--- config.mk ---
export PLATFORM = ihp-sg13g2
export DESIGN_NAME = run_controller_flat
export DESIGN_NICKNAME = d
export VERILOG_FILES = /design/src/rtl/run_controller_pkg.sv /design/src/rtl/run_controller_if.sv /design/src/rtl/run_controller_cycle_counter.sv /design/src/rtl/run_controller.sv /design/src/flat_wrapper.sv
export SDC_FILE = /design/constraint.sdc
export NUM_CORES = 1
export LEC_CHECK = 0
export BUFFER_PORTS_ARGS = -buffer_cell sg13g2_buf_2
export CORE_MARGIN = 24
export CORE_UTILIZATION = 26
export DETAILED_ROUTE_END_ITERATION = 16
export GPL_TIMING_DRIVEN = 0
export PLACE_DENSITY = 0.58
export SLEW_MARGIN = 20
export SYNTH_ARGS = -nofsm -noshare
export SYNTH_HDL_FRONTEND = slang
export SYNTH_SLANG_ARGS = --single-unit
--- constraint.sdc ---
create_clock -name clk -period 1.09 [get_ports clk]
set_input_delay 0.109 -clock clk [delete_from_list [all_inputs] [get_ports clk]]
set_output_delay 0.109 -clock clk [all_outputs]
set_load 0.02 [all_outputs]
--- src/rtl/run_controller_pkg.sv ---
// Shared types and default sizes for the run controller block.
package run_ctrl_pkg;

  localparam int              RC_AW          = 8;
  localparam int              RC_DW          = 8;
  localparam int              RC_CW          = 16;
  localparam int              RC_INIT_CYCLES = 2;
  localparam logic [15:0]     RC_TIMEOUT     = 16'hFFFF;

  // Sequencer states. Encoding is fixed so debug traces stay comparable.
  typedef enum logic [1:0] {
    ST_IDLE = 2'd0,
    ST_BOOT = 2'd1,
    ST_RUN  = 2'd2,
    ST_DONE = 2'd3
  } run_state_t;

endpackage

--- src/rtl/run_controller_if.sv ---
// Host, core and data-memory signal bundle for the run controller.
// Handshake: a host access happens in exactly the cycle host_req is high
// and host_gnt comes back high; reads are combinational (host_rdata is valid
// in that same cycle), writes commit on the next clock edge. An ungranted
// request is simply dropped; the host must hold host_req to retry.
interface run_controller_if
  import run_ctrl_pkg::*;
#(
  parameter int AW = RC_AW,
  parameter int DW = RC_DW
);

  // host side
  logic          host_req;
  logic          host_we;
  logic [AW-1:0] host_addr;
  logic [DW-1:0] host_wdata;
  logic          host_gnt;
  logic [DW-1:0] host_rdata;

  // core side
  logic          core_ack;
  logic [AW-1:0] core_addr;
  logic          core_re;
  logic          core_we;
  logic [DW-1:0] core_wdata;
  logic [DW-1:0] core_rdata;

  // data memory side
  logic [AW-1:0] mem_addr;
  logic          mem_re;
  logic          mem_we;
  logic [DW-1:0] mem_wdata;
  logic [DW-1:0] mem_rdata;

  // Controller view.
  modport slave (
    input  host_req, host_we, host_addr, host_wdata,
    output host_gnt, host_rdata,
    input  core_ack, core_addr, core_re, core_we, core_wdata,
    output core_rdata,
    output mem_addr, mem_re, mem_we, mem_wdata,
    input  mem_rdata
  );

  // Environment view (host, core and memory together).
  modport master (
    output host_req, host_we, host_addr, host_wdata,
    input  host_gnt, host_rdata,
    output core_ack, core_addr, core_re, core_we, core_wdata,
    input  core_rdata,
    input  mem_addr, mem_re, mem_we, mem_wdata,
    output mem_rdata
  );

endinterface

--- src/rtl/run_controller_cycle_counter.sv ---
// Saturating execution-cycle counter with synchronous clear.
module run_cycle_counter
  import run_ctrl_pkg::*;
#(
  parameter int CW = RC_CW
) (
  input  logic          clk,
  input  logic          reset_n,
  input  logic          clear_i,
  input  logic          enable_i,
  input  logic [CW-1:0] limit_i,
  output logic [CW-1:0] count_o,
  output logic          at_limit_o
);

  logic [CW-1:0] count_q;
  logic [CW-1:0] count_d;
  logic [CW:0]   count_inc;

  // at_limit means the count equals the limit once this cycle is counted,
  // so the owner can react in the same cycle the limit is reached.
  assign count_inc  = {1'b0, count_q} + {{CW{1'b0}}, 1'b1};
  assign at_limit_o = (count_q == limit_i) || (count_inc == {1'b0, limit_i});
  assign count_o    = count_q;

  // Next count: clear wins, otherwise step until the limit is held.
  always_comb begin
    count_d = count_q;
    if (clear_i) begin
      count_d = '0;
    end else if (enable_i && (count_q != limit_i)) begin
      count_d = count_inc[CW-1:0];
    end
  end

  // Count register.
  always_ff @(posedge clk or negedge reset_n) begin
    if (!reset_n) begin
      count_q <= '0;
    end else begin
      count_q <= count_d;
    end
  end

endmodule

--- src/rtl/run_controller.sv ---
// Run sequencer and data-memory arbiter around the single-cycle core:
// holds the core in init while the host owns memory, boots it, counts its
// run cycles, and stops on the core's done flag or a cycle-limit timeout.
module run_controller
  import run_ctrl_pkg::*;
#(
  parameter int          AW          = RC_AW,
  parameter int          DW          = RC_DW,
  parameter int          CW          = RC_CW,
  parameter int          INIT_CYCLES = RC_INIT_CYCLES,
  parameter logic [CW-1:0] TIMEOUT   = CW'(RC_TIMEOUT)
) (
  input  logic            clk,
  input  logic            reset_n,
  input  logic            start,
  input  logic            abort,
  output logic            core_init,
  output logic            busy,
  output logic            done,
  output logic            timeout,
  output logic [CW-1:0]   cycles,
  output run_state_t      state_dbg,
  run_controller_if.slave bus
);

  localparam int BW = (INIT_CYCLES > 1) ? $clog2(INIT_CYCLES) : 1;
  localparam logic [BW-1:0] BOOT_LAST = BW'(INIT_CYCLES - 1);

  run_state_t    state_q, state_d;
  logic [BW-1:0] boot_cnt_q, boot_cnt_d;
  logic          timeout_q, timeout_d;
  logic          cnt_clear;
  logic          cnt_enable;
  logic          cnt_at_limit;
  logic          host_owns;
  logic          core_owns;

  run_cycle_counter #(
    .CW (CW)
  ) u_cycle_counter (
    .clk        (clk),
    .reset_n    (reset_n),
    .clear_i    (cnt_clear),
    .enable_i   (cnt_enable),
    .limit_i    (TIMEOUT),
    .count_o    (cycles),
    .at_limit_o (cnt_at_limit)
  );

  // Every RUN cycle is counted, including the one where ack or abort lands.
  assign cnt_enable = (state_q == ST_RUN);

  // Sequencer next-state: start/rerun, boot timing, completion, abort.
  always_comb begin
    state_d    = state_q;
    boot_cnt_d = boot_cnt_q;
    timeout_d  = timeout_q;
    cnt_clear  = 1'b0;
    case (state_q)
      ST_IDLE, ST_DONE: begin
        if (start) begin
          state_d    = ST_BOOT;
          boot_cnt_d = '0;
          timeout_d  = 1'b0;
          cnt_clear  = 1'b1;
        end
      end
      ST_BOOT: begin
        if (boot_cnt_q == BOOT_LAST) begin
          state_d    = ST_RUN;
          boot_cnt_d = '0;
        end else begin
          boot_cnt_d = boot_cnt_q + 1'b1;
        end
      end
      ST_RUN: begin
        // The done flag beats the limit when both land in one cycle.
        if (bus.core_ack) begin
          state_d   = ST_DONE;
          timeout_d = 1'b0;
        end else if (cnt_at_limit) begin
          state_d   = ST_DONE;
          timeout_d = 1'b1;
        end
      end
      default: begin
        state_d = ST_IDLE;
      end
    endcase
    // Abort overrides everything; results of the last run are kept.
    if (abort) begin
      state_d    = ST_IDLE;
      boot_cnt_d = '0;
      timeout_d  = timeout_q;
      cnt_clear  = 1'b0;
    end
  end

  // Sequencer registers.
  always_ff @(posedge clk or negedge reset_n) begin
    if (!reset_n) begin
      state_q    <= ST_IDLE;
      boot_cnt_q <= '0;
      timeout_q  <= 1'b0;
    end else begin
      state_q    <= state_d;
      boot_cnt_q <= boot_cnt_d;
      timeout_q  <= timeout_d;
    end
  end

  assign core_init = (state_q != ST_RUN);
  assign busy      = (state_q == ST_BOOT) || (state_q == ST_RUN);
  assign done      = (state_q == ST_DONE);
  assign timeout   = timeout_q;
  assign state_dbg = state_q;

  // Grant depends only on the current state, so a start in the same cycle
  // still lets that cycle's host access complete.
  assign host_owns = bus.host_req && ((state_q == ST_IDLE) || (state_q == ST_DONE));
  assign core_owns = (state_q == ST_RUN);

  // Memory port mux: host in IDLE/DONE, core in RUN, quiet otherwise.
  always_comb begin
    bus.mem_addr   = {AW{1'b0}};
    bus.mem_wdata  = {DW{1'b0}};
    bus.mem_we     = 1'b0;
    bus.mem_re     = 1'b0;
    bus.host_gnt   = host_owns;
    bus.host_rdata = {DW{1'b0}};
    bus.core_rdata = {DW{1'b0}};
    if (host_owns) begin
      bus.mem_addr   = bus.host_addr;
      bus.mem_wdata  = bus.host_wdata;
      bus.mem_we     = bus.host_we;
      bus.mem_re     = !bus.host_we;
      bus.host_rdata = bus.mem_rdata;
    end else if (core_owns) begin
      bus.mem_addr   = bus.core_addr;
      bus.mem_wdata  = bus.core_wdata;
      bus.mem_we     = bus.core_we;
      bus.mem_re     = bus.core_re;
      bus.core_rdata = bus.mem_rdata;
    end
  end

endmodule

--- src/flat_wrapper.sv ---
// flat-port wrapper written by rule: the top's interface ports become plain ports
module run_controller_flat import run_ctrl_pkg::*;
#(
  parameter int          AW          = RC_AW,
  parameter int          DW          = RC_DW,
  parameter int          CW          = RC_CW,
  parameter int          INIT_CYCLES = RC_INIT_CYCLES,
  parameter logic [CW-1:0] TIMEOUT   = CW'(RC_TIMEOUT)
)
  (clk, reset_n, start, abort, core_init, busy, done, timeout, cycles, state_dbg, bus_host_req, bus_host_we, bus_host_addr, bus_host_wdata, bus_host_gnt, bus_host_rdata, bus_core_ack, bus_core_addr, bus_core_re, bus_core_we, bus_core_wdata, bus_core_rdata, bus_mem_addr, bus_mem_re, bus_mem_we, bus_mem_wdata, bus_mem_rdata);
  run_controller_if #(.AW(AW), .DW(DW)) bus_i ();
  input  logic clk;
  input  logic reset_n;
  input  logic start;
  input  logic abort;
  output logic core_init;
  output logic busy;
  output logic done;
  output logic timeout;
  output logic [CW-1:0] cycles;
  output run_state_t state_dbg;
  input wire logic [$bits(bus_i.host_req)-1:0] bus_host_req;
  input wire logic [$bits(bus_i.host_we)-1:0] bus_host_we;
  input wire logic [$bits(bus_i.host_addr)-1:0] bus_host_addr;
  input wire logic [$bits(bus_i.host_wdata)-1:0] bus_host_wdata;
  output wire logic [$bits(bus_i.host_gnt)-1:0] bus_host_gnt;
  output wire logic [$bits(bus_i.host_rdata)-1:0] bus_host_rdata;
  input wire logic [$bits(bus_i.core_ack)-1:0] bus_core_ack;
  input wire logic [$bits(bus_i.core_addr)-1:0] bus_core_addr;
  input wire logic [$bits(bus_i.core_re)-1:0] bus_core_re;
  input wire logic [$bits(bus_i.core_we)-1:0] bus_core_we;
  input wire logic [$bits(bus_i.core_wdata)-1:0] bus_core_wdata;
  output wire logic [$bits(bus_i.core_rdata)-1:0] bus_core_rdata;
  output wire logic [$bits(bus_i.mem_addr)-1:0] bus_mem_addr;
  output wire logic [$bits(bus_i.mem_re)-1:0] bus_mem_re;
  output wire logic [$bits(bus_i.mem_we)-1:0] bus_mem_we;
  output wire logic [$bits(bus_i.mem_wdata)-1:0] bus_mem_wdata;
  input wire logic [$bits(bus_i.mem_rdata)-1:0] bus_mem_rdata;
  assign bus_i.host_req = bus_host_req;
  assign bus_i.host_we = bus_host_we;
  assign bus_i.host_addr = bus_host_addr;
  assign bus_i.host_wdata = bus_host_wdata;
  assign bus_host_gnt = bus_i.host_gnt;
  assign bus_host_rdata = bus_i.host_rdata;
  assign bus_i.core_ack = bus_core_ack;
  assign bus_i.core_addr = bus_core_addr;
  assign bus_i.core_re = bus_core_re;
  assign bus_i.core_we = bus_core_we;
  assign bus_i.core_wdata = bus_core_wdata;
  assign bus_core_rdata = bus_i.core_rdata;
  assign bus_mem_addr = bus_i.mem_addr;
  assign bus_mem_re = bus_i.mem_re;
  assign bus_mem_we = bus_i.mem_we;
  assign bus_mem_wdata = bus_i.mem_wdata;
  assign bus_i.mem_rdata = bus_mem_rdata;
  run_controller #(.AW(AW), .DW(DW), .CW(CW), .INIT_CYCLES(INIT_CYCLES), .TIMEOUT(TIMEOUT)) u_core (.clk(clk), .reset_n(reset_n), .start(start), .abort(abort), .core_init(core_init), .busy(busy), .done(done), .timeout(timeout), .cycles(cycles), .state_dbg(state_dbg), .bus(bus_i));
endmodule
# Word-level counts from Yosys, hierarchy flattened
# Cells that the tools add are included.
# totals
ff_bits,20
inputBits,49
out_inout_bits,57
word_cells,62
# classes
addsub,2
eq_ne,12
mux,29
bitwise_logic,1
reduce_logical,14
# op_table
operator,count
$mux 8,7
$mux 16,2
$add 16x1->17 const B,1
$eq 17x16->1 const B,1
$eq 16x16->1 const B,1
$ne 16x16->1 const B,1
$mux 1,12
$mux 2,5
$ne 3x2->1 const B,2
$pmux 2 s3,1
$eq 2x2->1 const B,2
$ne 2x2->1 const B,2
$ne 4x3->1 const B,1
$pmux 1 s2,2
$reduce_and 4->1,1
$reduce_bool 2->1,2
$logic_or 1x1->1,3
$ne 3x3->1 const B,1
$reduce_and 3->1,1
$reduce_bool 3->1,1
$eq 2x1->1 const B,1
$logic_and 1x1->1,2
$logic_not 2->1,1
$reduce_and 2->1,1
4 further kinds,4

# Logic depth before layout (Yosys ltp)
# Gate-level depths: netlist of the first run.
# logic_depth
ltp_word,7
mapped_depth,7
mapped_depth_nobuf,5

# Cells and area by module
# Synthesis of the first run repeated with hierarchy kept, for this count alone.
# unflattened
hier_cells,278
hier_area_um2,3490.7
# modules_own_cells
mod,n_inst,cells_each,area_per_inst_um2,seq_area_each_um2
run_cycle_counter,1,169,2404.0,783.8
run_controller,1,109,1086.8,196.0

# Worst setup path before layout of the first run
# OpenSTA, ideal clock, no wires.
# synth_path
path_type,register to register
start,register u_core.u_cycle_counter.count_q[7] (netlist: u_core.u_cycle_counter.count_o[7])
end,register u_core.u_cycle_counter.count_q[9] (netlist: u_core.u_cycle_counter.count_o[9])
setup_time_ps,116
t_arrival_ps,1068
required_time_ps,974
slack_ps,-94
stages_incl_launch_ff,7
n_path_buf,2
cell_sequence,dfrbpq_1 nand4_1 buf_2 or4_1 buf_4 a221oi_1 or3_1
# synth_via
elab_chain_len,3
# synth_lines
item,line,text
"start, declared",run_controller_cycle_counter.sv:16,logic [CW-1:0] count_q;
"start signal, assigned",run_controller_cycle_counter.sv:41,count_q <= count_d;
$add 16x1->17 / $ne 16x16->1 (equally long branches),"run_controller_cycle_counter.sv:22, run_controller_cycle_counter.sv:31",
$mux 16 / $logic_and 1x1->1 (equally long branches),run_controller_cycle_counter.sv:31,end else if (enable_i && (count_q != limit_i)) begin
$mux 16 / $reduce_bool 2->1 (equally long branches),-,
# Parallel ways exist; a longest one is shown, timed or not. The select of a mux whose other input is x is not followed.
# A chain may end at the register's enable or synchronous reset.

# Worst setup path in the final report of the first run
# layout_path
start,register u_core.u_cycle_counter.count_q[11] (netlist: u_core.u_cycle_counter.count_o[11])
end,register u_core.u_cycle_counter.count_q[10] (netlist: u_core.u_cycle_counter.count_o[10])
# layout_via
elab_chain_len,3
# layout_lines
item,line
$ne 16x16->1,run_controller_cycle_counter.sv:31
$logic_and 1x1->1,run_controller_cycle_counter.sv:31
$reduce_bool 2->1 (no line),-
# Every way passes these cells.

==> run summary, run 1 <==
status = finished, violations left
failing checks = negative setup slack
CP Max Fanout = 8
Initial Utilization = 0.272
critical path cell sequence = nand4_1 -> buf_2 -> or4_1 -> buf_8 -> buf_16 -> a221oi_1 -> or3_1
syn nets = 278
flop-to-flop setup slack = -0.23 ns
Clock Tree Root = buf_4
Flop pwr share = 0.479
initial antenna violation count = 0
worst hold path cell count = 2
Avg Synthesized Cell Area = 12.9 um^2
Setup Viol. Count Final = 54
clk slew on worst S/H paths = 0.04 ns
CP required = 1.17 ns
setup TNS = -7.21 ns
DRC violations left = 0
Final Hold Viols = 0
Max VDD drop = 3.90 mV
Worst R2R Start = u_core.u_cycle_counter.count_o[11]
Taps Inserted = 0
Logic pwr share = 0.347
Setup WS pre-CTS = -0.713 ns
worst setup margin = -0.229 ns
top post-synthesis cells by count = 36 x inv_1, 22 x a22oi_1, 20 x dfrbpq_1
dominant cell type by area after synthesis = dfrbpq_1
largest net degree at the start of global routing = 9
FF-to-FF End = u_core.u_cycle_counter.count_o[10]
Final Slew Violations = 0
CP startpoint kind = flip-flop
Min-Delay Path Class = input pin to flip-flop
Internal = 1680 uW
vias per cell = 5.73
H-tree Lvls = 2
period utilization = 1.21
fin cells = 420
Cell variety after synth = 28
vias in the first global route = 2,317
Crit Path Category = flip-flop to flip-flop
worst hold slack = 0.0723 ns
vias after detailed routing = 2,406
most frequent cell after synthesis = inv_1
footprint of the multi-input gates = 0.00170 mm^2
crit end category = flip-flop
Slowest cell on crit path = or4_1
synth top area cells = dfrbpq_1 33%, a22oi_1 8.1%, inv_1 6.6%
Util after Layout = 0.556
sequential cell area = 0.00101 mm^2
clock share of power = 0.174
core area = 0.0108 mm^2
DRT Metal2 WL = 6.52 mm
first-pass GRT wire length = 17.1 mm
Hold Path Sink = u_core.boot_cnt_q
placed cells = 354
Crit path arrival time = 1.40 ns
insertion delay to the later sink of the worst-skew pair = 0.19 ns
CTS Hold Bufs = 0
max_slew headroom = 0.883
YS warnings = 1
Lkg Pwr = 0.373 uW
grt ovf = 0
power per cell area = 368 mW/mm^2
top-area cell type share of the netlist area = 0.332
reg2reg path depth = 7
TritonCTS Buffers = 5
RSZ-0062 raised after global routing = true
WL final = 12.4 mm
CP peak stage delay = 0.22 ns
Worst Tran Pin Value = 0.293 ns
HPWL Detailed = 8.67 mm
max-cap viol count = 0
# fillers = 592
DIE HEIGHT = 154 um
cell area after synthesis = 0.00295 mm^2
Metal4 wire len = 789 um
predominant post-synthesis flop cell = dfrbpq_1
worst-case clock buffer depth = 2
Ports = 106
drt pass-1 iters = 4
clk sinks = 20
minimum clock period = 1.32 ns
DIE WIDTH = 154 um
Yosys reg bits = 20
Peak Freq = 0.758 GHz
CTS tree = done
layout cell share with drive strength beyond 1 = 0.460
hold_sp = abort
Metal3 Wirelength = 5.10 mm
Syn Inst Count = 229
final antenna-violating net count = 0
Seq/Total Area, Yosys = 0.332
Die Area = 0.0239 mm^2
GRT Util Overall = 0.0658
number of buffers added on ports = 105
Area Growth Syn to Fin = 104%
Worst Skew = 0.00432 ns
max-fanout violation count = 0
Final #Nets = 468
DRT iter0 DRCs = 163
row count = 27
switching power total = 534 uW
DR WL/cell = 29.6 um
Sw Share = 0.241
global placer's final weighted congestion = 0.584
ant diodes = 0
flip-flops by register name, summed over array words and instances, names as in the netlist:
| signal | cells |
|---|---|
| u_core.u_cycle_counter.count_o | 16 |
| u_core.boot_cnt_q | 1 |
| u_core.timeout | 1 |
| u_core.state_dbg | 2 |
metrics by stage:
| stage | instance area, um^2 | total power, uW |
|---|---|---|
| after floorplan | 2970 | 1280 |
| after global placement | 3920 | 1480 |
| final | 6020 | 2210 |
| after global routing | 6020 | 2310 |
| after detailed placement | 4070 | 1510 |
| after CTS | 5440 | 2100 |
how the worst max path moves through the flow:
stage,from,to,slack [ns]
after CTS,u_core.state_dbg[0],bus_mem_addr[5],-0.27
after global placement,u_core.state_dbg[0],bus_mem_wdata[3],-0.20
after floorplan,u_core.u_cycle_counter.count_o[7],u_core.u_cycle_counter.count_o[9],-0.04
after global routing,u_core.u_cycle_counter.count_o[11],u_core.u_cycle_counter.count_o[7],-0.28
final,u_core.u_cycle_counter.count_o[11],u_core.u_cycle_counter.count_o[10],-0.23
after detailed placement,u_core.state_dbg[0],bus_mem_addr[6],-0.71
critical path, delay by kind of cell (launching register included):
family	cells	cell delay, ns
AOI/OAI and AO/OA	1	0.16
buffers and inverters	3	0.31
and+or+nand+nor	3	0.54
DFF	1	0.19
cells by family (layout without fill, tap and decap cells):
| logic type | count (synthesis) | count (layout) | synth area share |
|---|---|---|---|
| muxes | 4 | 4 | 0.0246 |
| AOI/OAI and AO/OA | 51 | 51 | 0.186 |
| xor gates and xnor gates | 2 | 2 | 0.00985 |
| DFF | 20 | 20 | 0.332 |
| and+or+nand+nor | 98 | 98 | 0.323 |
| buffers and inverters | 54 | 245 | 0.124 |
power groups by stage:
stage | Sequential (uW) | Clock, uW | Combinational [uW]
global route | 1060 | 426 | 819
finish | 1060 | 385 | 769
floorplan | 1090 | 0 | 192
detailed placement | 1080 | 0 | 427
global placement | 1080 | 0 | 402
CTS | 1060 | 389 | 647
cell type report:
type / count / area share
Clock buffer: 8 / 0.0157
Multi-Input combinational cell: 155 / 0.283
Inverter: 36 / 0.0365
Timing Repair Buffer: 184 / 0.424
Sequential cell: 20 / 0.168
Buffer: 17 / 0.0729
cells in the final DEF (no fill, tap or decap), types with 2 or more instances in the layout:
cell type,instances
nand4_1,7
nor2_1,8
mux2_1,4
buf_2,85
dfrbpq_2,16
nor3_2,3
inv_2,3
dfrbpq_1,4
buf_1,56
nor4_2,6
nand3_1,6
inv_1,31
xnor2_1,2
nor2b_1,4
or4_1,2
or3_1,7
a22oi_1,22
buf_4,7
nor3_1,5
buf_16,17
o21ai_1,12
a221oi_1,8
nand2_1,15
and4_1,3
a21oi_1,7
and2_1,12
buf_8,44
nor4_1,8
and2_2,7
routing by layer:
metal,vias up,share of wire,global-route usage
Metal1,1217,-,-
Metal2,1074,0.53,0.171
Metal3,115,0.41,0.0981
Metal4,0,0.064,0.00267
Metal5,-,0,0
what timing repair did:
item / CTS / global route
gates resized for setup: 106 / 56
endpoints found under the setup margin: 55 / 55
pin swaps: 48 / 42
setup buffers: 39 / 30
No activity file was read; power rests on OpenSTA's default activity.
==> inputs of run 2 (changes only) <==
CORE_MARGIN = 20   (was 24)
CORE_UTILIZATION = 44   (was 26)
PLACE_DENSITY = 0.84   (was 0.58)
SYNTH_HIERARCHICAL = 1   (was unset)
==> run 2 against run 1 <==
  * The run still ends with negative setup slack unresolved
  * Critical path depth rose by 3
  * Global-route usage rose by 4.7 points
  * Utilization rose by 33 points
  * Cell count rose by 22%
  * Clock power rose by 5.2%
  * Sequential power barely moved
  * Clock-buffer cell count did not move
  * Sequential cell count did not move
  * Maximum frequency fell by 29%
  * Power barely moved
  * First-iteration DRC count rose by 96%
  * Largest cell class unchanged
  * Largest power group unchanged
==> run summary, run 2 <==
status = finished, violations left
failing checks = negative setup slack
Setup WS pre-CTS = -0.964 ns (-0.251 ns)
Taps Inserted = 0 (unchanged)
most frequent cell after synthesis = o21ai_1
initial antenna violation count = 0 (unchanged)
dominant cell type by area after synthesis = dfrbpq_1
clock share of power = 0.183 (+0.009)
Die Area = 0.0167 mm^2 (-30%)
Final Slew Violations = 0 (unchanged)
layout cell share with drive strength beyond 1 = 0.377 (-0.0821)
global placer's final weighted congestion = 0.496 (-15%)
vias per cell = 6.09 (+6.3%)
DR WL/cell = 30.0 um (+1.6%)
H-tree Lvls = 2 (unchanged)
row count = 22 (-19%)
Min-Delay Path Class = input pin to flip-flop
Ports = 106 (unchanged)
post-synthesis mux area share = 0.0260 (+0.00137)
fraction of the mapped netlist area in simple logic gates = 0.344 (+0.0210)
Compound-Gate Fraction of Synth Area = 0.165 (-0.0210)
Lkg Pwr = 0.136 uW (-63%)
HPWL Detailed = 8.76 mm (+0.98%)
Flop pwr share = 0.467 (-0.012)
crit end category = flip-flop
Pwr Total = 2210 uW (about the same)
top post-synthesis cells by count = 35 x o21ai_1, 31 x nand2_1, 29 x inv_1
synth top area cells = dfrbpq_1 28%, o21ai_1 9.1%, xnor2_1 6.7%
CP required = 1.15 ns (-0.02 ns)
Seq/Total Area, Yosys = 0.281 (-0.0517)
Worst Tran Pin Value = 0.296 ns (+0.00236 ns)
core area = 0.00738 mm^2 (-32%)
Initial Utilization = 0.473 (+0.200)
Metal4 wire len = 1.95 mm (+150%)
Metal3 Wirelength = 5.80 mm (+14%)
CTS tree = done
CP Max Fanout = 6 (-2)
vias after detailed routing = 3,129 (+30%)
Logic pwr share = 0.351 (+0.004)
DIE WIDTH = 129 um (-16%)
Slowest cell on crit path = nand4_1
WL final = 15.4 mm (+24%)
reg2reg path depth = 10 (+3)
CP peak stage delay = 0.29 ns (+0.07 ns)
GRT Util Overall = 0.113 (+0.0472)
CTS Hold Bufs = 0 (unchanged)
Crit path arrival time = 1.91 ns (+0.51 ns)
insertion delay to the later sink of the worst-skew pair = 0.20 ns (about the same)
clk slew on worst S/H paths = 0.05 ns (about the same)
Internal = 1630 uW (-3.1%)
XOR/XNOR share of the synthesized area = 0.0873 (+0.0775)
critical path cell sequence = nand4_1 -> buf_1 -> nor2_2 -> xnor2_1 -> a22oi_1 -> or4_1 -> o21ai_1 -> buf_1 -> nand3_1 -> a22oi_1
final antenna-violating net count = 0 (unchanged)
DIE HEIGHT = 129 um (-16%)
Area Growth Syn to Fin = 87.3%
largest net degree at the start of global routing = 9 (unchanged)
predominant post-synthesis flop cell = dfrbpq_1
period utilization = 1.70 (+0.491)
drt pass-1 iters = 5 (+1)
first-pass GRT wire length = 20.4 mm (+19%)
max-fanout violation count = 0 (unchanged)
worst hold slack = 0.0955 ns (+0.0232 ns)
Sw Share = 0.265 (+0.0241)
top-area cell type share of the netlist area = 0.281 (-0.0517)
Yosys reg bits = 20 (unchanged)
worst-case clock buffer depth = 2 (unchanged)
YS warnings = 5 (+4)
Max VDD drop = 5.40 mV (+38%)
Syn Inst Count = 278 (+21%)
Worst Skew = 0.00852 ns (+0.00420 ns)
DRC violations left = 0 (unchanged)
power per cell area = 339 mW/mm^2 (-7.9%)
clk sinks = 20 (unchanged)
Avg Synthesized Cell Area = 12.6 um^2 (-2.5%)
Crit Path Category = flip-flop to flip-flop
grt ovf = 0 (unchanged)
Util after Layout = 0.886 (+0.329)
Final Hold Viols = 0 (unchanged)
minimum clock period = 1.85 ns (+0.535 ns)
switching power total = 588 uW (+10%)
Peak Freq = 0.539 GHz (-29%)
ant diodes = 0 (unchanged)
worst hold path cell count = 2 (unchanged)
max reg flops = 16 (unchanged)
main combinational cell family by area after synthesis = simple AND/OR/NAND/NOR gates
vias in the first global route = 2,745 (+18%)
most common cell after layout, fill and taps aside = buf_2
DRT Metal2 WL = 7.66 mm (+18%)
max-cap viol count = 0 (unchanged)
CP startpoint kind = flip-flop
TritonCTS Buffers = 5 (unchanged)
most frequent cells in the layout = 99 x buf_2, 58 x buf_1, 38 x tiehi, 35 x o21ai_1, 32 x buf_8
DRT iter0 DRCs = 319 (+96%)
Cell variety after synth = 35 (+25%)
Setup Viol. Count Final = 54 (unchanged)
RSZ-0062 raised after global routing = true
number of buffers added on ports = 105 (unchanged)
cell area after synthesis = 0.00349 mm^2 (+18%)
Clock Tree Root = buf_4
max_slew headroom = 0.882 (-0.000940)
worst setup margin = -0.765 ns (-0.535 ns)
Final #Nets = 562 (+20%)
## run 2: cell types whose count changed after synthesis, moves of 6 or more
cell      previous run  this run
inv_1               36        29
buf_2                9         3
nor4_1              13         1
xnor2_1              2        16
nand3_1              6        13
nand2_1             15        31
a21oi_1              8        15
o21ai_1             12        35
a22oi_1             22         5
nand2b_1             1        11
## run 2: final timing paths
check	from	to	slack, ns
worst max-delay path	u_core/u_cycle_counter/count_o[2]	u_core/timeout	-0.76
worst min-delay path	abort	u_core/state_dbg[1]	0.1
worst max register to register	u_core/u_cycle_counter/count_o[2]	u_core/timeout	-0.76
worst min register to register	u_core/boot_cnt_q	u_core/state_dbg[0]	0.31
max in group asynchronous	reset_n	u_core/u_cycle_counter/count_o[5]	0.43
min in group asynchronous	reset_n	u_core/u_cycle_counter/count_o[4]	0.32
## run 2: timing repair
| action | 4_1_cts | 5_1_grt |
|---|---|---|
| endpoints found under the setup margin | 53 | 55 |
| hold endpoints to repair | 0 | 0 |
| gates resized for setup | 88 | 33 |
| pin swaps | 43 | 21 |
| setup buffers | 57 | 28 |
## run 2: critical path: cells and delay by family (launching register included)
kind	cells	cell delay, ns
AOI/OAI and AO/OA	3	0.42
xor gates and xnor gates	1	0.10
buffers and inverters	2	0.27
DFF	1	0.22
and+or+nand+nor	4	0.69
## run 2: per-layer routing
metal / share of wire / GRT usage
Metal3: 0.38 / 0.148
Metal2: 0.50 / 0.304
Metal5: 0.0012 / 0
Metal4: 0.13 / 0.0218
## run 2: per-stage QoR
stage | TNS, ns | cell area [um^2] | std cells
5_1_grt | -17.83 | 6540 | 514
6_report | -14.58 | 6540 | 514
3_3_place_gp | -5.09 | 4860 | 420
4_1_cts | -11.46 | 6230 | 500
2_1_floorplan | -2.93 | 3910 | 315
3_5_place_dp | -22.75 | 5000 | 439
## run 2: kinds of logic after synthesis
family | Yosys count
DFF | 20
buffers and inverters | 42
and+or+nand+nor | 129
xor gates and xnor gates | 21
muxes | 5
other | 1
AOI/OAI and AO/OA | 60
## run 2: layout make-up
type,instances,area [um^2]
clock buffer,8,94.3
multi-input combinational,215,2250
timing repair buffer,193,2460
buffer,9,259
inverter,31,196
tie,38,276
sequential,20,1010
fill,215,846
## run 2: power groups by stage
stage / clock, uW / sequential [uW] / combinational [uW]
global placement: 0 / 1060 / 456
floorplan: 0 / 1060 / 265
finish: 405 / 1030 / 777
CTS: 389 / 1030 / 701
detailed placement: 0 / 1050 / 494
global route: 433 / 1030 / 813
